The PDK used here is IHP SG13G2 with a modified .lib file: the timing, capacitance and power values were changed, while the .lef, .gds and wire RC files are unchanged. All results below are for the modified .lib, and differ from what the original PDK gives.

==> config.mk <==
export PLATFORM = ihp-sg13g2
export DESIGN_NAME = instruction_sender_flat
export DESIGN_NICKNAME = d
export VERILOG_FILES = /design/src/rtl/instruction_sender_pkg.sv /design/src/rtl/instruction_sender_if.sv /design/src/rtl/comms_frame_shifter.sv /design/src/rtl/instruction_sender.sv /design/src/flat_wrapper.sv
export SDC_FILE = /design/constraint.sdc
export NUM_CORES = 1
export LEC_CHECK = 0
export BUFFER_PORTS_ARGS = -buffer_cell sg13g2_buf_4
export CAP_MARGIN = 20
export CORE_UTILIZATION = 39
export DETAILED_ROUTE_END_ITERATION = 10
export LIB_FILES = /design/modified/sg13g2_stdcell_typ_1p20V_25C.lib
export MAX_ROUTING_LAYER = Metal4
export SYNTH_ARGS = -nofsm -noshare
export SYNTH_HDL_FRONTEND = slang
export SYNTH_SLANG_ARGS = --single-unit
==> constraint.sdc <==
create_clock -name clk -period 4.45 [get_ports clk]
set_clock_uncertainty 0.2 [all_clocks]
set_input_delay 0.445 -clock clk [delete_from_list [all_inputs] [get_ports clk]]
set_output_delay 0.445 -clock clk [all_outputs]
set_load 0.02 [all_outputs]
==> src/rtl/instruction_sender_pkg.sv <==
// Shared opcodes, frame sizes and FSM state type for the Titan SPI command sender.
package instruction_sender_pkg;

  localparam logic [7:0] OpNop      = 8'h00;
  localparam logic [7:0] OpWrite    = 8'h01;
  localparam logic [7:0] OpRead     = 8'h02;
  localparam logic [7:0] OpStream   = 8'h03;
  localparam logic [7:0] OpTransfer = 8'h04;
  localparam logic [7:0] OpRepeat   = 8'h05;

  localparam int unsigned WriteFrameBytes   = 8;
  localparam int unsigned ReadFrameBytes    = 4;
  localparam int unsigned ReadbackExchanges = 6;

  typedef enum logic [2:0] {
    StIdle,
    StSend,
    StWaitRx,
    StTurnaround,
    StRdseq,
    StFinish
  } sender_state_e;

  // REPEAT, four TRANSFERs, then a NOP to clock out the last data byte.
  function automatic logic [63:0] readback_seq();
    return {OpRepeat, OpTransfer, OpTransfer, OpTransfer, OpTransfer, OpNop, 16'h0000};
  endfunction

endpackage

==> src/rtl/instruction_sender_if.sv <==
// Byte-level link between the command sender and the SPI master byte engine.
interface instruction_sender_if;
  logic [7:0] tx_byte;
  logic       tx_valid;
  logic       tx_ready;
  logic [7:0] rx_byte;
  logic       rx_valid;

  modport master (output tx_byte, tx_valid, input tx_ready, rx_byte, rx_valid);
  modport slave  (input tx_byte, tx_valid, output tx_ready, rx_byte, rx_valid);
endinterface

==> src/rtl/comms_frame_shifter.sv <==
// 64-bit frame register: load, shift left by one byte, present the top byte with index/last flag.
module comms_frame_shifter (
  input  logic        clk,
  input  logic        rst,
  input  logic        load_i,
  input  logic [63:0] data_i,
  input  logic [2:0]  last_idx_i,
  input  logic        shift_i,
  output logic [7:0]  byte_o,
  output logic [2:0]  idx_o,
  output logic        last_o
);
  logic [63:0] data_q;
  logic [2:0]  cnt_q;
  logic [2:0]  last_idx_q;

  always_ff @(posedge clk or posedge rst) begin
    if (rst) begin
      data_q     <= '0;
      cnt_q      <= '0;
      last_idx_q <= '0;
    end else if (load_i) begin
      data_q     <= data_i;
      cnt_q      <= '0;
      last_idx_q <= last_idx_i;
    end else if (shift_i) begin
      data_q <= {data_q[55:0], 8'h00};
      cnt_q  <= cnt_q + 3'd1;
    end
  end

  assign byte_o = data_q[63:56];
  assign idx_o  = cnt_q;
  assign last_o = (cnt_q == last_idx_q);
endmodule

==> src/rtl/instruction_sender.sv <==
// Titan SPI command initiator: serializes WRITE/READ frames and runs the READ readback sequence.
// Optional WAIT_RX watchdog enabled by defining TITAN_SENDER_TIMEOUT_EN.
module instruction_sender
  import instruction_sender_pkg::*;
#(
  parameter int unsigned ADDRESS_WIDTH     = 24,
  parameter int unsigned VALUE_WIDTH       = 32,
  parameter int unsigned TURNAROUND_CYCLES = 4,
  parameter int unsigned TIMEOUT_CYCLES    = 1024
) (
  input  logic                     clk,
  input  logic                     rst,
  input  logic                     cmd_valid_i,
  output logic                     cmd_ready_o,
  input  logic [7:0]               cmd_instruction_i,
  input  logic [ADDRESS_WIDTH-1:0] cmd_address_i,
  input  logic [VALUE_WIDTH-1:0]   cmd_value_i,
  output logic                     rsp_valid_o,
  output logic [VALUE_WIDTH-1:0]   rsp_value_o,
  output logic                     cmd_done_o,
  output logic                     cmd_error_o,
  instruction_sender_if.master     spi
);
  localparam int unsigned TurnW = (TURNAROUND_CYCLES > 1) ? $clog2(TURNAROUND_CYCLES) : 1;
  localparam int unsigned AccW  = VALUE_WIDTH - 8;

  if (ADDRESS_WIDTH != 24 || VALUE_WIDTH != 32 || TIMEOUT_CYCLES == 0) begin : g_param_check
    $error("instruction_sender: needs ADDRESS_WIDTH=24, VALUE_WIDTH=32, TIMEOUT_CYCLES>0");
  end

  sender_state_e          state_q, state_d;
  logic                   is_read_q, is_read_d;
  logic                   rd_phase_q, rd_phase_d;
  logic                   cmd_error_q, cmd_error_d;
  logic [TurnW-1:0]       turn_cnt_q, turn_cnt_d;
  logic [AccW-1:0]        acc_q, acc_d;
  logic [VALUE_WIDTH-1:0] rsp_value_q, rsp_value_d;

  logic        fs_load, fs_shift, fs_last;
  logic [63:0] fs_data;
  logic [2:0]  fs_last_idx, fs_idx;
  logic [7:0]  fs_byte;
  logic        tx_valid;
  logic        tmo_hit;

  comms_frame_shifter u_shifter (
    .clk        (clk),
    .rst        (rst),
    .load_i     (fs_load),
    .data_i     (fs_data),
    .last_idx_i (fs_last_idx),
    .shift_i    (fs_shift),
    .byte_o     (fs_byte),
    .idx_o      (fs_idx),
    .last_o     (fs_last)
  );

`ifdef TITAN_SENDER_TIMEOUT_EN
  localparam int unsigned TmoW = $clog2(TIMEOUT_CYCLES + 1);
  logic [TmoW-1:0] tmo_cnt_q, tmo_cnt_d;

  always_comb begin
    tmo_cnt_d = '0;
    if (state_q == StWaitRx && !spi.rx_valid) tmo_cnt_d = tmo_cnt_q + TmoW'(1);
  end

  always_ff @(posedge clk or posedge rst) begin
    if (rst) tmo_cnt_q <= '0;
    else     tmo_cnt_q <= tmo_cnt_d;
  end

  assign tmo_hit = (tmo_cnt_q == TmoW'(TIMEOUT_CYCLES - 1));
`else
  assign tmo_hit = 1'b0;
`endif

  always_comb begin
    state_d     = state_q;
    is_read_d   = is_read_q;
    rd_phase_d  = rd_phase_q;
    cmd_error_d = 1'b0;
    turn_cnt_d  = turn_cnt_q;
    acc_d       = acc_q;
    rsp_value_d = rsp_value_q;
    fs_load     = 1'b0;
    fs_shift    = 1'b0;
    fs_data     = {cmd_instruction_i, cmd_address_i, cmd_value_i};
    fs_last_idx = 3'(WriteFrameBytes - 1);

    unique case (state_q)
      StIdle: begin
        if (cmd_valid_i) begin
          if (cmd_instruction_i == OpWrite || cmd_instruction_i == OpRead) begin
            fs_load    = 1'b1;
            is_read_d  = (cmd_instruction_i == OpRead);
            rd_phase_d = 1'b0;
            state_d    = StSend;
            if (cmd_instruction_i == OpRead) fs_last_idx = 3'(ReadFrameBytes - 1);
          end else begin
            cmd_error_d = 1'b1;
          end
        end
      end
      StSend, StRdseq: begin
        if (spi.tx_ready) state_d = StWaitRx;
      end
      StWaitRx: begin
        if (spi.rx_valid) begin
          // E0/E1 answer the REPEAT/first TRANSFER and carry no data.
          if (rd_phase_q && fs_idx >= 3'd2) acc_d = {acc_q[AccW-9:0], spi.rx_byte};
          if (!fs_last) begin
            fs_shift = 1'b1;
            state_d  = rd_phase_q ? StRdseq : StSend;
          end else if (rd_phase_q) begin
            rsp_value_d = {acc_q, spi.rx_byte};
            state_d     = StFinish;
          end else if (is_read_q) begin
            fs_load     = 1'b1;
            fs_data     = readback_seq();
            fs_last_idx = 3'(ReadbackExchanges - 1);
            rd_phase_d  = 1'b1;
            turn_cnt_d  = '0;
            state_d     = (TURNAROUND_CYCLES == 0) ? StRdseq : StTurnaround;
          end else begin
            state_d = StFinish;
          end
        end else if (tmo_hit) begin
          cmd_error_d = 1'b1;
          state_d     = StIdle;
        end
      end
      StTurnaround: begin
        if (turn_cnt_q == TurnW'(TURNAROUND_CYCLES - 1)) state_d = StRdseq;
        else turn_cnt_d = turn_cnt_q + TurnW'(1);
      end
      StFinish: state_d = StIdle;
      default:  state_d = StIdle;
    endcase
  end

  always_ff @(posedge clk or posedge rst) begin
    if (rst) begin
      state_q     <= StIdle;
      is_read_q   <= 1'b0;
      rd_phase_q  <= 1'b0;
      cmd_error_q <= 1'b0;
      turn_cnt_q  <= '0;
      acc_q       <= '0;
      rsp_value_q <= '0;
    end else begin
      state_q     <= state_d;
      is_read_q   <= is_read_d;
      rd_phase_q  <= rd_phase_d;
      cmd_error_q <= cmd_error_d;
      turn_cnt_q  <= turn_cnt_d;
      acc_q       <= acc_d;
      rsp_value_q <= rsp_value_d;
    end
  end

  assign tx_valid     = (state_q == StSend) || (state_q == StRdseq);
  assign spi.tx_valid = tx_valid;
  assign spi.tx_byte  = tx_valid ? fs_byte : 8'h00;
  assign cmd_ready_o  = (state_q == StIdle);
  assign cmd_done_o   = (state_q == StFinish);
  assign rsp_valid_o  = (state_q == StFinish) && is_read_q;
  assign rsp_value_o  = rsp_value_q;
  assign cmd_error_o  = cmd_error_q;
endmodule

==> src/flat_wrapper.sv <==
// flat-port wrapper written by rule: the top's interface ports become plain ports
module instruction_sender_flat import instruction_sender_pkg::*;
#(
  parameter int unsigned ADDRESS_WIDTH     = 24,
  parameter int unsigned VALUE_WIDTH       = 32,
  parameter int unsigned TURNAROUND_CYCLES = 4,
  parameter int unsigned TIMEOUT_CYCLES    = 1024
)
  (clk, rst, cmd_valid_i, cmd_ready_o, cmd_instruction_i, cmd_address_i, cmd_value_i, rsp_valid_o, rsp_value_o, cmd_done_o, cmd_error_o, spi_tx_byte, spi_tx_valid, spi_tx_ready, spi_rx_byte, spi_rx_valid);
  instruction_sender_if spi_i ();
  input  logic clk;
  input  logic rst;
  input  logic cmd_valid_i;
  output logic cmd_ready_o;
  input  logic [7:0] cmd_instruction_i;
  input  logic [ADDRESS_WIDTH-1:0] cmd_address_i;
  input  logic [VALUE_WIDTH-1:0] cmd_value_i;
  output logic rsp_valid_o;
  output logic [VALUE_WIDTH-1:0] rsp_value_o;
  output logic cmd_done_o;
  output logic cmd_error_o;
  output wire logic [$bits(spi_i.tx_byte)-1:0] spi_tx_byte;
  output wire logic [$bits(spi_i.tx_valid)-1:0] spi_tx_valid;
  input wire logic [$bits(spi_i.tx_ready)-1:0] spi_tx_ready;
  input wire logic [$bits(spi_i.rx_byte)-1:0] spi_rx_byte;
  input wire logic [$bits(spi_i.rx_valid)-1:0] spi_rx_valid;
  assign spi_tx_byte = spi_i.tx_byte;
  assign spi_tx_valid = spi_i.tx_valid;
  assign spi_i.tx_ready = spi_tx_ready;
  assign spi_i.rx_byte = spi_rx_byte;
  assign spi_i.rx_valid = spi_rx_valid;
  instruction_sender #(.ADDRESS_WIDTH(ADDRESS_WIDTH), .VALUE_WIDTH(VALUE_WIDTH), .TURNAROUND_CYCLES(TURNAROUND_CYCLES), .TIMEOUT_CYCLES(TIMEOUT_CYCLES)) u_core (.clk(clk), .rst(rst), .cmd_valid_i(cmd_valid_i), .cmd_ready_o(cmd_ready_o), .cmd_instruction_i(cmd_instruction_i), .cmd_address_i(cmd_address_i), .cmd_value_i(cmd_value_i), .rsp_valid_o(rsp_valid_o), .rsp_value_o(rsp_value_o), .cmd_done_o(cmd_done_o), .cmd_error_o(cmd_error_o), .spi(spi_i));
endmodule
==> ihp-sg13g2_excerpts/config.mk <==
# Some lines of ihp-sg13g2/config.mk
# A value set with ?= is a default, which the design's own settings replace.
export DONT_USE_CELLS += \
sg13g2_lgcp_1 \
sg13g2_sighold \
sg13g2_slgcp_1 \
sg13g2_dfrbp_2
export IO_PLACER_V ?= Metal2
export IO_PLACER_H ?= Metal3
export MIN_ROUTING_LAYER    ?= Metal2
export MAX_ROUTING_LAYER    ?= Metal5
==> ihp-sg13g2_excerpts/tech.lef <==
# Some lines of ihp-sg13g2/lef/sg13g2_tech.lef
LAYER Metal2
  TYPE ROUTING ;
  DIRECTION VERTICAL ;
  PITCH 0.48 ;
  WIDTH 0.20 ;
END Metal2
LAYER Metal3
  TYPE ROUTING ;
  DIRECTION HORIZONTAL ;
  PITCH 0.42 ;
  WIDTH 0.20 ;
END Metal3
LAYER Metal4
  TYPE ROUTING ;
  DIRECTION VERTICAL ;
  PITCH 0.48 ;
  WIDTH 0.20 ;
END Metal4
LAYER Metal5
  TYPE ROUTING ;
  DIRECTION HORIZONTAL ;
  PITCH 0.42 ;
  WIDTH 0.20 ;
END Metal5
# Some lines of ihp-sg13g2/lef/sg13g2_stdcell.lef
SITE CoreSite
  CLASS CORE ;
  SIZE 0.48 BY 3.78 ;
END CoreSite
==> ihp-sg13g2_excerpts/setRC.tcl <==
# Some lines of ihp-sg13g2/setRC.tcl
# Resistance in kohm and capacitance in pF, per um of wire. Final timing uses extracted values instead.
set_layer_rc -layer Metal2 -resistance 2.53519E-03 -capacitance 1.69121E-04
set_layer_rc -layer Metal3 -resistance 1.54329E-03 -capacitance 1.82832E-04
set_layer_rc -layer Metal4 -resistance 6.31424E-04 -capacitance 1.66454E-04
set_layer_rc -layer Metal5 -resistance 6.84051E-04 -capacitance 8.57431E-05
set_wire_rc -signal -resistance 2.07259E-03 -capacitance 1.73072E-04
set_wire_rc -clock -resistance 2.48603E-03 -capacitance 1.44812E-04
==> ihp-sg13g2_excerpts/modified/cells.lib <==
/* modified .lib (not the original values) */
/* An excerpt, not the whole library; the values are the modified ones that the flow read. It holds,
   for a selection of cell families, the type with the most total area after synthesis (run 1). It
   also covers part of the worst setup path after layout (run 1). Delay tables are given for some
   arcs of that path, cut to the rows and columns near its slews and loads. The other tables are
   samples, cut to their first index points. Everything else is left out. */
/* /design/modified/sg13g2_stdcell_typ_1p20V_25C.lib (modified) */
library (sg13g2_stdcell_typ_1p20V_25C) {
  delay_model : table_lookup;
  capacitive_load_unit (1,pf);
  leakage_power_unit : "1pW";
  time_unit : "1ns";
  voltage_unit : "1V";
  input_threshold_pct_fall : 50;
  input_threshold_pct_rise : 50;
  nom_voltage : 1.2;
  output_threshold_pct_fall : 50;
  output_threshold_pct_rise : 50;
  slew_lower_threshold_pct_fall : 20;
  slew_lower_threshold_pct_rise : 20;
  slew_upper_threshold_pct_fall : 80;
  slew_upper_threshold_pct_rise : 80;
  power_lut_template (POWER_7x7ds1) {
    variable_1 : input_transition_time;
    variable_2 : total_output_net_capacitance;
  }
  lu_table_template (TIMING_DELAY_7x7ds1) {
    variable_1 : input_net_transition;
    variable_2 : total_output_net_capacitance;
  }
  power_lut_template (passive_POWER_7x1ds1) {
    variable_1 : input_transition_time;
  }
  cell (sg13g2_a22oi_1) {
    area : 10.8486;
    cell_leakage_power : 118.035;
    pin (Y) {
      direction : "output";
      function : "!((A1*A2)+(B1*B2))";
      timing () {
        related_pin : "A1";
        timing_sense : negative_unate;
        timing_type : combinational;
        cell_rise (TIMING_DELAY_7x7ds1) {
          index_1 ("0.0186, 0.0966, 0.174");
          index_2 ("0.001, 0.0234");
          values ( \
            "0.0594828, 0.204105", \
            "0.0902308, 0.240742", \
            "0.108516, 0.271237" \
          );
        }
      }
    }
    pin (A1) {
      direction : "input";
      capacitance : 0.00307257;
      rise_capacitance : 0.00304976;
      fall_capacitance : 0.00309538;
    }
    pin (A2) {
      direction : "input";
      capacitance : 0.00306473;
      rise_capacitance : 0.00311559;
      fall_capacitance : 0.00301389;
    }
    pin (B1) {
      direction : "input";
      capacitance : 0.00300749;
      rise_capacitance : 0.0031433;
      fall_capacitance : 0.00287169;
    }
    pin (B2) {
      direction : "input";
      capacitance : 0.00298524;
      rise_capacitance : 0.003048;
      fall_capacitance : 0.00292248;
    }
  }
  cell (sg13g2_and2_1) {
    area : 9.072;
    cell_leakage_power : 149.995;
    pin (X) {
      direction : "output";
      function : "(A*B)";
      timing () {
        related_pin : "B";
        timing_sense : positive_unate;
        timing_type : combinational;
        cell_rise (TIMING_DELAY_7x7ds1) {
          index_1 ("0.174, 0.3294");
          index_2 ("0.001, 0.0234");
          values ( \
            "0.142518, 0.22468", \
            "0.177786, 0.262877" \
          );
        }
      }
    }
    pin (A) {
      direction : "input";
      capacitance : 0.00221203;
      rise_capacitance : 0.0022136;
      fall_capacitance : 0.00221044;
    }
    pin (B) {
      direction : "input";
      capacitance : 0.00220642;
      rise_capacitance : 0.00225286;
      fall_capacitance : 0.00215998;
    }
  }
  cell (sg13g2_buf_1) {
    area : 7.2576;
    pin (X) {
      direction : "output";
      function : "A";
      timing () {
        related_pin : "A";
        timing_sense : positive_unate;
        timing_type : combinational;
        cell_rise (TIMING_DELAY_7x7ds1) {
          index_1 ("0.0966, 0.174, 0.3294, 0.6408");
          index_2 ("0.001, 0.0234, 0.039");
          values ( \
            "0.122802, 0.220857, 0.285455", \
            "0.153606, 0.252753, 0.317228", \
            "0.196704, 0.300002, 0.364355", \
            "0.254643, 0.368532, 0.432333" \
          );
        }
      }
    }
    pin (A) {
      direction : "input";
      capacitance : 0.00248973;
      rise_capacitance : 0.002522;
      fall_capacitance : 0.00245746;
    }
  }
  cell (sg13g2_buf_16) {
    area : 45.36;
    cell_leakage_power : 900.504;
    pin (X) {
      direction : "output";
      function : "A";
    }
    pin (A) {
      direction : "input";
      capacitance : 0.0187549;
      rise_capacitance : 0.0190694;
      fall_capacitance : 0.0184404;
    }
  }
  cell (sg13g2_buf_4) {
    area : 14.5152;
    pin (X) {
      direction : "output";
      function : "A";
      timing () {
        related_pin : "A";
        timing_sense : positive_unate;
        timing_type : combinational;
        cell_rise (TIMING_DELAY_7x7ds1) {
          index_1 ("0.0186, 0.0966");
          index_2 ("0.001, 0.0936, 0.156");
          values ( \
            "0.104877, 0.216779, 0.281931", \
            "0.166592, 0.280244, 0.345058" \
          );
        }
      }
    }
    pin (A) {
      direction : "input";
      capacitance : 0.00407237;
      rise_capacitance : 0.00424512;
      fall_capacitance : 0.00389962;
    }
  }
  cell (sg13g2_dfrbpq_1) {
    area : 48.9888;
    cell_leakage_power : 280.784;
    pin (Q) {
      direction : "output";
      function : "IQ";
      timing () {
        related_pin : "CLK";
        timing_sense : non_unate;
        timing_type : rising_edge;
        cell_rise (TIMING_DELAY_7x7ds1) {
          index_1 ("0.0186, 0.0966");
          index_2 ("0.001, 0.0234");
          values ( \
            "0.192264, 0.272514", \
            "0.238476, 0.319433" \
          );
        }
      }
    }
    pin (CLK) {
      direction : "input";
      capacitance : 0.00282507;
      rise_capacitance : 0.00302874;
      fall_capacitance : 0.00258746;
      internal_power () {
        rise_power (passive_POWER_7x1ds1) {
          index_1 ("0.0186, 0.0966, 0.174");
          values ( \
            "0.0101631, 0.00980766, 0.00983195" \
          );
        }
      }
    }
    pin (D) {
      direction : "input";
      capacitance : 0.00144801;
      rise_capacitance : 0.00143772;
      fall_capacitance : 0.00145831;
    }
    pin (RESET_B) {
      direction : "input";
      capacitance : 0.00518839;
      rise_capacitance : 0.00519852;
      fall_capacitance : 0.00517995;
    }
    ff (IQ,IQN) {
      clear : "RESET_B'";
      clocked_on : "CLK";
      next_state : "D";
    }
  }
  cell (sg13g2_inv_1) {
    area : 5.4432;
    cell_leakage_power : 47.8824;
    pin (Y) {
      direction : "output";
      function : "!(A)";
      timing () {
        related_pin : "A";
        timing_sense : negative_unate;
        timing_type : combinational;
        cell_rise (TIMING_DELAY_7x7ds1) {
          index_1 ("0.0186, 0.0966");
          index_2 ("0.001, 0.0234");
          values ( \
            "0.0269398, 0.111215", \
            "0.0521818, 0.166866" \
          );
        }
      }
    }
    pin (A) {
      direction : "input";
      capacitance : 0.00329757;
      rise_capacitance : 0.00335708;
      fall_capacitance : 0.00323807;
    }
  }
  cell (sg13g2_mux2_1) {
    area : 18.144;
    cell_leakage_power : 214.315;
    pin (X) {
      direction : "output";
      function : "(!S*A0)+(S*A1)";
      timing () {
        related_pin : "A0";
        timing_sense : positive_unate;
        timing_type : combinational;
        cell_rise (TIMING_DELAY_7x7ds1) {
          index_1 ("0.0186, 0.0966, 0.174");
          index_2 ("0.001, 0.0234");
          values ( \
            "0.119754, 0.2268", \
            "0.173586, 0.281136", \
            "0.210218, 0.319122" \
          );
        }
      }
      internal_power () {
        related_pin : "S";
        rise_power (POWER_7x7ds1) {
          index_1 ("0.0186, 0.0966");
          index_2 ("0.001, 0.0234, 0.039");
          values ( \
            "0.00599067, 0.00624186, 0.00626001", \
            "0.00593038, 0.00616884, 0.00620739" \
          );
        }
      }
    }
    pin (A0) {
      direction : "input";
      capacitance : 0.00216883;
      rise_capacitance : 0.00220195;
      fall_capacitance : 0.0021357;
    }
    pin (A1) {
      direction : "input";
      capacitance : 0.00225;
      rise_capacitance : 0.00228298;
      fall_capacitance : 0.00221701;
    }
    pin (S) {
      direction : "input";
      capacitance : 0.00393924;
      rise_capacitance : 0.00397534;
      fall_capacitance : 0.00390314;
    }
  }
  cell (sg13g2_nand2_1) {
    area : 7.2576;
    cell_leakage_power : 67.4338;
    pin (Y) {
      direction : "output";
      function : "!(A*B)";
      timing () {
        related_pin : "A";
        timing_sense : negative_unate;
        timing_type : combinational;
        cell_rise (TIMING_DELAY_7x7ds1) {
          index_1 ("0.0186, 0.0966");
          index_2 ("0.001, 0.0234");
          values ( \
            "0.0302149, 0.115524", \
            "0.0581284, 0.172252" \
          );
        }
      }
    }
    pin (A) {
      direction : "input";
      capacitance : 0.00291479;
      rise_capacitance : 0.00295692;
      fall_capacitance : 0.00287266;
    }
    pin (B) {
      direction : "input";
      capacitance : 0.0030079;
      rise_capacitance : 0.00312699;
      fall_capacitance : 0.0028888;
    }
  }
  cell (sg13g2_nor2_1) {
    area : 7.2576;
    cell_leakage_power : 69.6557;
    pin (Y) {
      direction : "output";
      function : "!(A+B)";
      timing () {
        related_pin : "B";
        timing_sense : negative_unate;
        timing_type : combinational;
        cell_rise (TIMING_DELAY_7x7ds1) {
          index_1 ("0.0186, 0.0966");
          index_2 ("0.001, 0.0234");
          values ( \
            "0.0598999, 0.283724", \
            "0.0985579, 0.343388" \
          );
        }
      }
    }
    pin (A) {
      direction : "input";
      capacitance : 0.00352719;
      rise_capacitance : 0.00349413;
      fall_capacitance : 0.00356025;
    }
    pin (B) {
      direction : "input";
      capacitance : 0.00338611;
      rise_capacitance : 0.00347161;
      fall_capacitance : 0.00330059;
    }
  }
  cell (sg13g2_o21ai_1) {
    area : 9.072;
    cell_leakage_power : 84.8488;
    pin (Y) {
      direction : "output";
      function : "!((A1+A2)*B1)";
      timing () {
        related_pin : "A1";
        timing_sense : negative_unate;
        timing_type : combinational;
        cell_rise (TIMING_DELAY_7x7ds1) {
          index_1 ("0.0186, 0.0966, 0.174");
          index_2 ("0.001, 0.0234, 0.039");
          values ( \
            "0.0748625, 0.250462, 0.370702", \
            "0.10679, 0.286756, 0.407313", \
            "0.12755, 0.317817, 0.438815" \
          );
        }
      }
      internal_power () {
        related_pin : "B1";
        rise_power (POWER_7x7ds1) {
          index_1 ("0.0186, 0.0966");
          index_2 ("0.001, 0.0234, 0.039");
          values ( \
            "0.00108747, 0.00141724, 0.00141235", \
            "0.000988987, 0.00126568, 0.00129071" \
          );
        }
      }
    }
    pin (A1) {
      direction : "input";
      capacitance : 0.00269724;
      rise_capacitance : 0.00277134;
      fall_capacitance : 0.00262314;
    }
    pin (A2) {
      direction : "input";
      capacitance : 0.00267248;
      rise_capacitance : 0.00282203;
      fall_capacitance : 0.00252293;
    }
    pin (B1) {
      direction : "input";
      capacitance : 0.0025677;
      rise_capacitance : 0.0026397;
      fall_capacitance : 0.00249571;
    }
  }
  cell (sg13g2_or4_1) {
    area : 14.5152;
    cell_leakage_power : 111.698;
    pin (X) {
      direction : "output";
      function : "(A+B+C+D)";
      timing () {
        related_pin : "A";
        timing_sense : positive_unate;
        timing_type : combinational;
        cell_rise (TIMING_DELAY_7x7ds1) {
          index_1 ("0.0186, 0.0966");
          index_2 ("0.001, 0.0234, 0.039");
          values ( \
            "0.0790335, 0.160513, 0.21221", \
            "0.129437, 0.210738, 0.262452" \
          );
        }
      }
    }
    pin (A) {
      direction : "input";
      capacitance : 0.00212204;
      rise_capacitance : 0.00213284;
      fall_capacitance : 0.00211124;
    }
    pin (B) {
      direction : "input";
      capacitance : 0.00204766;
      rise_capacitance : 0.00207645;
      fall_capacitance : 0.00201889;
    }
    pin (C) {
      direction : "input";
      capacitance : 0.0020208;
      rise_capacitance : 0.0020626;
      fall_capacitance : 0.001979;
    }
    pin (D) {
      direction : "input";
      capacitance : 0.00195348;
      rise_capacitance : 0.00203899;
      fall_capacitance : 0.00186797;
    }
  }
  cell (sg13g2_xnor2_1) {
    area : 14.5152;
    cell_leakage_power : 196.715;
    pin (Y) {
      direction : "output";
      function : "!(A^B)";
      timing () {
        related_pin : "A";
        timing_sense : non_unate;
        timing_type : combinational;
        cell_fall (TIMING_DELAY_7x7ds1) {
          index_1 ("0.0966, 0.174, 0.3294, 0.6408");
          index_2 ("0.001, 0.0234, 0.039");
          values ( \
            "0.0987603, 0.231082, 0.314612", \
            "0.122806, 0.271881, 0.358687", \
            "0.15601, 0.339421, 0.436159", \
            "0.199215, 0.445408, 0.563327" \
          );
        }
      }
    }
    pin (A) {
      direction : "input";
      capacitance : 0.00427256;
      rise_capacitance : 0.00429778;
      fall_capacitance : 0.00424734;
    }
    pin (B) {
      direction : "input";
      capacitance : 0.00386712;
      rise_capacitance : 0.0038833;
      fall_capacitance : 0.00385093;
    }
  }
}
The following results are with the modified .lib, not the original.
; After elaboration in Yosys (flattened, before gate mapping)
; Index checks and enable logic that the tools add are counted.
[totals]
register_bits = 134
inputBits = 77
word_cells = 99
[classes]
add_sub_neg = 2
n_lt_le_gt_ge = 1
eq_ne = 18
n_mux = 53
n_reduce_logical = 15
[op_table]
columns = op, count
row1 = 64-bit two-way mux, 7
row2 = 3-bit two-way mux, 17
row3 = 1-bit two-way mux, 17
row4 = 2-bit two-way mux, 6
row5 = 3-bit case mux with 4 select lines, 1
row6 = "2-bit != test, second input constant", 5
row7 = 5-bit AND reduction, 2
row8 = "8-bit by 1-bit == test with 1-bit output, second input constant", 1
row9 = "8-bit by 2-bit == test with 1-bit output, second input constant", 1
row10 = 8-bit two-way mux, 1
row11 = "2-bit by 1-bit != test with 1-bit output, second input constant", 4
row12 = "3-bit by 2-bit == test with 1-bit output, second input constant", 2
row13 = "3-bit == test, second input constant", 2
row14 = 3-bit case mux with 2 select lines, 1
row15 = 3-bit AND reduction, 2
row16 = 6-bit AND reduction, 1
row17 = 2-bit nonzero test, 3
row18 = 1-bit case mux with 2 select lines, 2
row19 = 2-bit case mux with 2 select lines, 1
row20 = 4-bit AND reduction, 1
row21 = "3-bit by 1-bit adder with 3-bit output, second input constant", 1
row22 = "3-bit by 1-bit == test with 1-bit output, second input constant", 1
row23 = 3-bit == test, 1
row24 = "3-bit by 2-bit >= comparator with 1-bit output, second input constant", 1
row25 = other kinds (6), 8

; Logic depth before layout (Yosys ltp)
; Gate-level depths: netlist (run 1).
[logic_depth]
ltp_word = 6
ltp_mapped = 10

; Hierarchy
; Synthesis (run 1) repeated with hierarchy kept, for this count alone.
[hier_totals]
hier_cells = 638
hier_area_um2 = 11693.8
[modules_own_cells]
columns = module, n_inst, cells_each, area_each_um2, seq_area_each_um2
row1 = comms_frame_shifter, 1, 371, 6158.1, 3429.2
row2 = instruction_sender, 1, 267, 5535.7, 3135.3

; Least setup slack after synthesis (run 1)
; Ideal clock, no wire load.
[synth_path]
kind = input -> register
from = input cmd_instruction_i[6]
to = register u_core.u_shifter.data_q[8]
setup_ns = 0.152
arrival_time_ns = 1.729
required_time_ns = 4.098
setup_slack_ns = 2.369
stages = 9
cell_sequence = nor4_1 > and4_1 > buf_2 > a22oi_1 > buf_4 > nand2_2 > buf_16 > buf_16 > o21ai_1
[synth_via]
elab_chain_cells = 6
word_cells_on_any_way = 8
cone_classes = 2 x eq/ne / 4 x mux / 2 x reduce/logical
[synth_lines]
columns = element, line_no
row1 = "start, declared", flat_wrapper.sv:15  ; input logic [7:0] cmd_instruction_i;
row2 = 8-bit by 1-bit == test with 1-bit output / 8-bit by 2-bit == test with 1-bit output (equally long branches), instruction_sender.sv:93  ; if (cmd_instruction_i == OpWrite || cmd_instruction_i == OpRead) begin
row3 = 1-bit logical OR (*), instruction_sender.sv:93
row4 = 1-bit two-way mux (*), instruction_sender.sv:93
row5 = 1-bit two-way mux (*), instruction_sender.sv:92  ; if (cmd_valid_i) begin
row6 = 1-bit case mux with 2 select lines (*), instruction_sender.sv:90  ; unique case (state_q)
row7 = 64-bit two-way mux / 2-bit nonzero test (equally long branches), --
row8 = "end signal, assigned", comms_frame_shifter.sv:23  ; data_q <= data_i;
row9 = "end signal, assigned", comms_frame_shifter.sv:27  ; data_q <= {data_q[55:0], 8'h00};
row10 = "end, declared", comms_frame_shifter.sv:13  ; logic [63:0] data_q;
; Mark *: on every way between the ends. The rest lies on a longest branch, timed or not.
; A chain may end at the register's enable or synchronous reset.

; Final worst setup path (run 1)
[layout_path]
from = register u_core.state_q[0]
to = output spi_tx_byte[0]
[layout_via]
elab_chain_cells = 3
word_cells_on_any_way = 4
cone_classes = 2 x eq/ne / 1 x mux / 1 x reduce/logical
[layout_lines]
columns = element, line_no
row1 = "start, declared", instruction_sender.sv:31  ; sender_state_e state_q, state_d;
row2 = "start signal, assigned", instruction_sender.sv:143  ; state_q <= StIdle;
row3 = "start signal, assigned", instruction_sender.sv:151  ; state_q <= state_d;
row4 = 3-bit by 1-bit == test with 1-bit output / 3-bit == test (equally long branches), instruction_sender.sv:161  ; assign tx_valid = (state_q == StSend) || (state_q == StRdseq);
row5 = 1-bit logical OR (*), instruction_sender.sv:161
row6 = 8-bit two-way mux (*), instruction_sender.sv:163  ; assign spi.tx_byte = tx_valid ? fs_byte : 8'h00;
row7 = "end, declared", flat_wrapper.sv:22  ; output wire logic [$bits(spi_i.tx_byte)-1:0] spi_tx_byte;
; Marked as above.

; The excerpt's cells in the synthesized netlist (run 1)
[synth_cell_usage]
columns = cell_type, count, area_um2
row1 = dfrbpq_1, 134, 6564.5
row2 = mux2_1, 61, 1106.8
row3 = o21ai_1, 69, 626.0
row4 = a22oi_1, 48, 520.7
row5 = inv_1, 61, 332.0
row6 = buf_16, 7, 317.5
row7 = and2_1, 23, 208.7
row8 = nand2_1, 19, 137.9
row9 = xnor2_1, 7, 101.6
row10 = nor2_1, 9, 65.3
row11 = buf_4, 3, 43.5
row12 = buf_1, 3, 21.8
row13 = or4_1, 1, 14.5
row14 = other types (17), 73, 914.5
row15 = total, 518, 10975.3

; Slew, load and delay along the final worst setup path (run 1)
; With extracted wires. A load is pins plus wire; the timer also models wire resistance, so a delay can differ from the table's value at that load.
[layout_path_start]
kind = register -> output
launch_clk_at_ns = 0.5974
[layout_path_arcs]
columns = cell_type, arc, edge_in_out, input_wire_delay_ns, input_slew_ns, fanout, load_pF, cell_delay_ns, t_out_ns
row1 = dfrbpq_1, CLK to Q, rise to rise, 0.0000, 0.0353, 3, 0.0194, 0.2679, 0.8653
row2 = buf_1, A to X, rise to rise, 0.0002, 0.1058, 8, 0.0368, 0.2799, 1.1453
row3 = xnor2_1, A to Y, rise to fall, 0.0006, 0.2305, 1, 0.0038, 0.1554, 1.3013
row4 = nor2_1, B to Y, fall to rise, 0.0000, 0.0815, 3, 0.0186, 0.2807, 1.5820
row5 = buf_1, A to X, rise to rise, 0.0002, 0.2952, 8, 0.0347, 0.3357, 1.9178
row6 = and2_1, B to X, rise to rise, 0.0006, 0.2192, 1, 0.0112, 0.1904, 2.1088
row7 = buf_4, A to X, rise to rise, 0.0002, 0.0695, 1, 0.0230, 0.1719, 2.2808
[layout_capture]
arrival_time_ns = 2.2812
required_time_ns = 3.8050
setup_slack_ns = 1.5238

The following results are with the modified .lib, not the original.
==> results.json, run 1 <==
{
  "grt_start_max_net_pins": 17,
  "grt_pass1_wl_um": 35500,
  "fmax_mhz": 342,
  "cts_resized": 0,
  "ys_seq_elements": 134,
  "place_congestion": 0.703,
  "leakage_nw": 845,
  "maxCapViolations": 0,
  "tightestPinTransition_ns": 0.480,
  "fin_crit_ns": 2.93,
  "start_util_pct": 39.5,
  "wl_metal2_um": 12200,
  "synthTopCellsByArea": "dfrbpq_1 60%, mux2_1 10%, o21ai_1 5.7%",
  "core_area_sq_um": 27800,
  "synth_top_area_share_pct": 59.8,
  "crit_buf_inv": 3,
  "cp.arrival_ns": 2.28,
  "path_common_cell": "buf_1",
  "end_kind": "output port",
  "syn_area_sq_um": 11000,
  "syn_nets": 595,
  "layout_setup_ws_ns": 1.52,
  "power.total_mw": 3.48,
  "critPathKind": "flip-flop to output port",
  "grt_pass1_vias": 5015,
  "detailed_place_hpwl_um": 16200,
  "yosysMostFrequentCell": "dfrbpq_1",
  "crit_slowest_cell": "buf_1",
  "dp_slack_ns": 1.56,
  "r2r-end": "u_core.u_shifter.data_q[36]$_DFFE_PP0P_",
  "groute.usage.overall_pct": 10.3,
  "die_area_sq_um": 41100,
  "drc": 0,
  "htreeDepth": 5,
  "critPathTopFamily": "buffers and inverters",
  "cp.required_ns": 3.81,
  "relSlewSlack_pct": 80.9,
  "timing.rr.start": "u_core.is_read_q$_DFFE_PP0P_",
  "drv_fanout": 1,
  "root_buffer": "buf_8",
  "pwr_density_cell_nw_per_um2": 230,
  "path_cells": "buf_1 > xnor2_1 > nor2_1 > buf_1 > and2_1 > buf_4",
  "ant_nets": 0,
  "diodes": 0,
  "slew_viol_final": 0,
  "power.switching_mw": 0.848,
  "ys_warn_count": 1,
  "final_hold_viol_count": 0,
  "wl_metal3_um": 9400,
  "postCtsSetupBuffers": 0,
  "cts_tree": "built",
  "antenna_found_initial": 0,
  "dr.first_iter.drc_count": 304,
  "via_per_inst": 5.93,
  "setup-violations-final": 0,
  "via_count": 4669,
  "fin_crit_sh_pct": 65.8,
  "cts_sinks": 134,
  "p_comb_share_pct": 12.8,
  "stdcell_count": 787,
  "failed_checks": "fanout limit",
  "clk_latency_ns": 0.60,
  "peakVddDrop_v": 0.00242,
  "slowest_delay_ns": 0.34,
  "dr.pass1.iters": 4,
  "grt-ovfl-total": 0,
  "area_delta_synth_final_pct": 37.5,
  "setup-tns-final_ns": 0,
  "cp-startpoint": "u_core.state_q[0]$_DFFE_PP0P_",
  "worstSetupStartpointType": "flip-flop",
  "fin_nets": 860,
  "tap_cells": 0,
  "synth.top_cells.by_count": "134 x dfrbpq_1, 69 x o21ai_1, 61 x inv_1, 61 x mux2_1, 48 x a22oi_1",
  "cp_num_cells": 6,
  "reg2reg_slack_ns": 1.81,
  "ys.flop_type": "dfrbpq_1",
  "wl_per_cell_um": 28.2,
  "syn_inst": 518,
  "yosysTopAreaCell": "dfrbpq_1",
  "p_int_mw": 2.63,
  "wl_um": 22200,
  "drive_gt1_share_pct": 23.0,
  "clockPowerShare_pct": 29.1,
  "swShare_pct": 24.4,
  "rsz0062_at_grt": "false",
  "port_buffers": 121,
  "synth.avg_cell_area_sq_um": 21.2,
  "whs_ns": 0.139,
  "synth_seq_area_share_pct": 59.8,
  "pin_count": 122,
  "placementRows": 44,
  "clock_path_buffers": 3,
  "place_inst": 664,
  "die_y_um": 203,
  "ys_types": 30,
  "seq_power_share_pct": 58.1,
  "reg2reg_depth": 8,
  "dieWidth_um": 203,
  "cts_buffers": 49,
  "worstHoldPathType": "primary input to flip-flop",
  "hold_depth": 5,
  "endpoint": "spi_tx_byte[0]",
  "worstPathMaxFanout": 8,
  "outcome": "complete, but fails checks",
  "wl_metal4_um": 632,
  "path_clk_slew_ns": 0.04
}
==> state kept, by name (all words and copies together) (netlist names) <==
name / cells
u_core.turn_cnt_q: 2
u_core.u_shifter.last_idx_q: 3
u_core.state_q: 3
u_core.u_shifter.data_q: 64
u_core.u_shifter.idx_o: 3
u_core.is_read_q: 1
u_core.rsp_value_o: 32
u_core.rd_phase_q: 1
u_core.cmd_error_o: 1
u_core.acc_q: 24
==> placed cells by master, fill, tap and decap left out <==
cell	count
nor3_1	2
nand2_2	2
inv_1	61
and2_1	23
a21oi_1	7
xor2_1	2
buf_1	61
buf_4	121
nor4_1	2
nand2b_1	2
mux2_1	61
buf_16	16
dlygate4sd3_1	68
nand3_1	12
a21o_1	4
nand4_1	2
nand2_1	19
nor3_2	1
dfrbpq_1	134
o21ai_1	69
or4_1	1
nor2_1	9
buf_8	33
and3_1	4
buf_2	7
and4_1	2
a22oi_1	48
nor2_2	1
nor2b_1	2
xnor2_1	7
a221oi_1	4
==> layer usage <==
metal	GRT usage (%)	vias up	part of all wire [%]
Metal1	-	2429	-
Metal2	19.4	2140	55
Metal3	11.1	100	42
Metal4	0.0432	0	2.8
Metal5	-	-	0
==> cells by family (layout without fill, tap and decap cells) <==
| logic type | Yosys count | count (layout) | share of synthesized area, % |
|---|---|---|---|
| DFF | 134 | 134 | 59.8 |
| AOI/OAI and AO/OA | 132 | 132 | 12.0 |
| buffers and inverters | 98 | 367 | 9.95 |
| and+or+nand+nor | 84 | 84 | 6.94 |
| muxes | 61 | 61 | 10.1 |
| xor gates and xnor gates | 9 | 9 | 1.19 |
==> tightest hold or removal path: cells and delay by family <==
kind / cells / cell delay (ns)
simple gates: 3 / 0.22
compound gates: 1 / 0.10
buf+inv: 1 / 0.09
==> power by group through the flow <==
stage / Clock, mW / Combinational (mW) / Sequential (mW)
after floorplan: 0 / 0.328 / 2.00
after global placement: 0 / 0.403 / 2.03
after detailed placement: 0 / 0.419 / 2.04
after CTS: 1.02 / 0.446 / 2.02
after global routing: 1.08 / 0.512 / 2.04
final: 1.01 / 0.445 / 2.02
==> metrics by stage <==
step,util (%),area [sq um]
6_report,54.3,15100
5_1_grt,54.3,15100
4_1_cts,54.3,15100
3_5_place_dp,44.7,12400
3_3_place_gp,44.7,12400
2_1_floorplan,-,11000
==> repair_timing <==
item,4_1_cts,5_1_grt
endpoints found under the hold margin,80,0
hold buffers,68,0
endpoints found under the setup margin,0,0
==> area by class of cell <==
type                       instances  area (sq um)
sequential                       134          6560
fill                            1428         12700
clock buffer                      55          1560
timing repair buffer             251          3320
inverter                          61           332
multi-input combinational        286          3320
==> worst min-delay path by stage <==
| stage | start | endpoint | slack (ns) |
|---|---|---|---|
| after detailed placement | u_core.u_shifter.data_q[49]$_DFFE_PP0P_ | u_core.u_shifter.data_q[49]$_DFFE_PP0P_ | 0.16 |
| after global placement | u_core.u_shifter.data_q[50]$_DFFE_PP0P_ | u_core.u_shifter.data_q[58]$_DFFE_PP0P_ | 0.14 |
| after global routing | cmd_instruction_i[7] | u_core.rd_phase_q$_DFFE_PP0P_ | 0.14 |
| after CTS | cmd_instruction_i[7] | u_core.rd_phase_q$_DFFE_PP0P_ | 0.11 |
| after floorplan | u_core.u_shifter.data_q[50]$_DFFE_PP0P_ | u_core.u_shifter.data_q[58]$_DFFE_PP0P_ | 0.13 |
| final | cmd_instruction_i[7] | u_core.rd_phase_q$_DFFE_PP0P_ | 0.14 |
Note: power is estimated with default switching activity, not from simulation.
==> run 2, diff against run 1 <==
clock period = 2.7 ns   (was 4.45 ns; I/O delays follow)
The following results are with the modified .lib, not the original.
==> results.json, run 2 (synthesis results as in run 1) <==
{
  "drive_gt1_share_pct": 23.8,
  "maxCapViolations": 0,
  "final_common_cell": "dfrbpq_1",
  "cts_buffers": 49,
  "cts_sinks": 134,
  "layout_common_cells": "134 x dfrbpq_1, 121 x buf_4, 75 x dlygate4sd3_1",
  "path_cells": "buf_1 > nor2_2 > buf_1 > and2_1 > buf_4",
  "groute.usage.overall_pct": 10.2,
  "final_hold_viol_count": 0,
  "ant_nets": 0,
  "postCtsSetupBuffers": 0,
  "area_delta_synth_final_pct": 39.7,
  "dr.pass1.iters": 4,
  "p_int_mw": 4.35,
  "seq_power_share_pct": 57.9,
  "wl_metal3_um": 9220,
  "via_count": 4682,
  "port_buffers": 121,
  "worstSetupStartpointType": "flip-flop",
  "htreeDepth": 5,
  "die_y_um": 203,
  "relSlewSlack_pct": 82.8,
  "setup-tns-final_ns": 0,
  "stdcell_count": 804,
  "diodes": 0,
  "top_register": "u_core.u_shifter.data_q",
  "cp-startpoint": "u_core.state_q[1]$_DFFE_PP0P_",
  "pin_count": 122,
  "slowest_delay_ns": 0.30,
  "timing.rr.start": "u_core.state_q[2]$_DFFE_PP0P_",
  "tap_cells": 0,
  "clock_path_buffers": 3,
  "wl_metal2_um": 12300,
  "fmax_mhz": 395,
  "pwr_density_cell_nw_per_um2": 374,
  "core_area_sq_um": 27800,
  "wl_per_cell_um": 27.3,
  "largest_reg_flops": 64,
  "fin_crit_ns": 2.53,
  "cts_tree": "built",
  "leakage_nw": 838,
  "cp.required_ns": 2.23,
  "clk_latency_ns": 0.60,
  "detailed_place_hpwl_um": 16000,
  "fin_nets": 877,
  "grt_pass1_vias": 5169,
  "crit_slowest_cell": "dfrbpq_1",
  "tightestPinTransition_ns": 0.432,
  "critPathKind": "flip-flop to output port",
  "wl_metal4_um": 399,
  "grt_start_max_net_pins": 17,
  "grt-ovfl-total": 0,
  "antenna_found_initial": 0,
  "power.switching_mw": 1.39,
  "clockPowerShare_pct": 28.9,
  "placementRows": 44,
  "path_common_cell": "buf_1",
  "cp.arrival_ns": 2.06,
  "end_kind": "output port",
  "failed_checks": "fanout limit",
  "slew_viol_final": 0,
  "root_buffer": "buf_8",
  "via_per_inst": 5.82,
  "die_area_sq_um": 41100,
  "fin_crit_sh_pct": 93.7,
  "peakVddDrop_v": 0.0109,
  "worstHoldPathType": "primary input to flip-flop",
  "place_congestion": 0.692,
  "grt_pass1_wl_um": 35300,
  "drc": 0,
  "swShare_pct": 24.2,
  "worstPathMaxFanout": 8,
  "dr.first_iter.drc_count": 312,
  "fillers": 1392,
  "setup-violations-final": 0,
  "p_comb_share_pct": 13.2,
  "dieWidth_um": 203,
  "rsz0062_at_grt": "false",
  "outcome": "complete, but fails checks",
  "path_clk_slew_ns": 0.03,
  "wl_um": 21900,
  "place_inst": 674,
  "whs_ns": 0.0306,
  "start_util_pct": 39.5,
  "drv_fanout": 1,
  "hp-start": "cmd_instruction_i[3]"
}
run 2: worst paths after layout:
path / cells after the start / endpoint / slack (ns)
setup / recovery: 5 / spi_tx_byte[0] / 0.17
hold / removal: 6 / u_core.state_q[0]$_DFFE_PP0P_ / 0.03
setup reg to reg: 6 / u_core.rsp_value_o[8]$_DFFE_PP0P_ / 0.42
hold reg to reg: 2 / u_core.u_shifter.data_q[18]$_DFFE_PP0P_ / 0.17
max in group asynchronous: 5 / u_core.u_shifter.data_q[2]$_DFFE_PP0P_ / 1.04
min in group asynchronous: 3 / u_core.rsp_value_o[8]$_DFFE_PP0P_ / 0.41
run 2: what timing repair did:
item / in CTS / in global routing
endpoints found under the hold margin: 82 / 0
hold buffers: 75 / 0
gates resized for setup: 1 / 0
endpoints found under the setup margin: 1 / 0
run 2: cell type report:
type | instances | area (sq um) | share of cell area [%]
Timing Repair Buffer | 268 | 3550 | 23.2
Inverter | 61 | 334 | 2.18
Clock buffer | 55 | 1560 | 10.2
Multi-Input combinational cell | 286 | 3320 | 21.7
Sequential cell | 134 | 6560 | 42.8
run 2: per-layer routing:
layer	vias to the layer above	track usage [%]	share of wire, %
Metal5	-	-	0
Metal4	0	0.0540	1.8
Metal3	78	11.0	42
Metal2	2121	19.3	56
Metal1	2483	-	-
run 2: metrics by stage:
stage	setup slack (ns)	utilization (%)	cell area [sq um]	power (mW)
after floorplan	0.361	-	11000	3.83
after global placement	0.419	45.1	12500	4.01
after detailed placement	0.403	45.1	12500	4.05
after CTS	0.132	55.2	15300	5.76
after global routing	0.0556	55.2	15300	6.01
final	0.171	55.2	15300	5.74
run 2: power by group through the flow:
| stage | registers, mW | clock network, mW | logic, mW |
|---|---|---|---|
| after global routing | 3.36 | 1.77 | 0.873 |
| after global placement | 3.34 | 0 | 0.674 |
| after detailed placement | 3.35 | 0 | 0.699 |
| after CTS | 3.32 | 1.68 | 0.756 |
| final | 3.32 | 1.66 | 0.758 |
| after floorplan | 3.29 | 0 | 0.540 |
run 2: worst max-delay path, delay by kind of cell, from the launching register on:
family,cells,cell delay [ns]
buffers and inverters,3,0.71
DFF,1,0.30
and+or+nand+nor,2,0.44
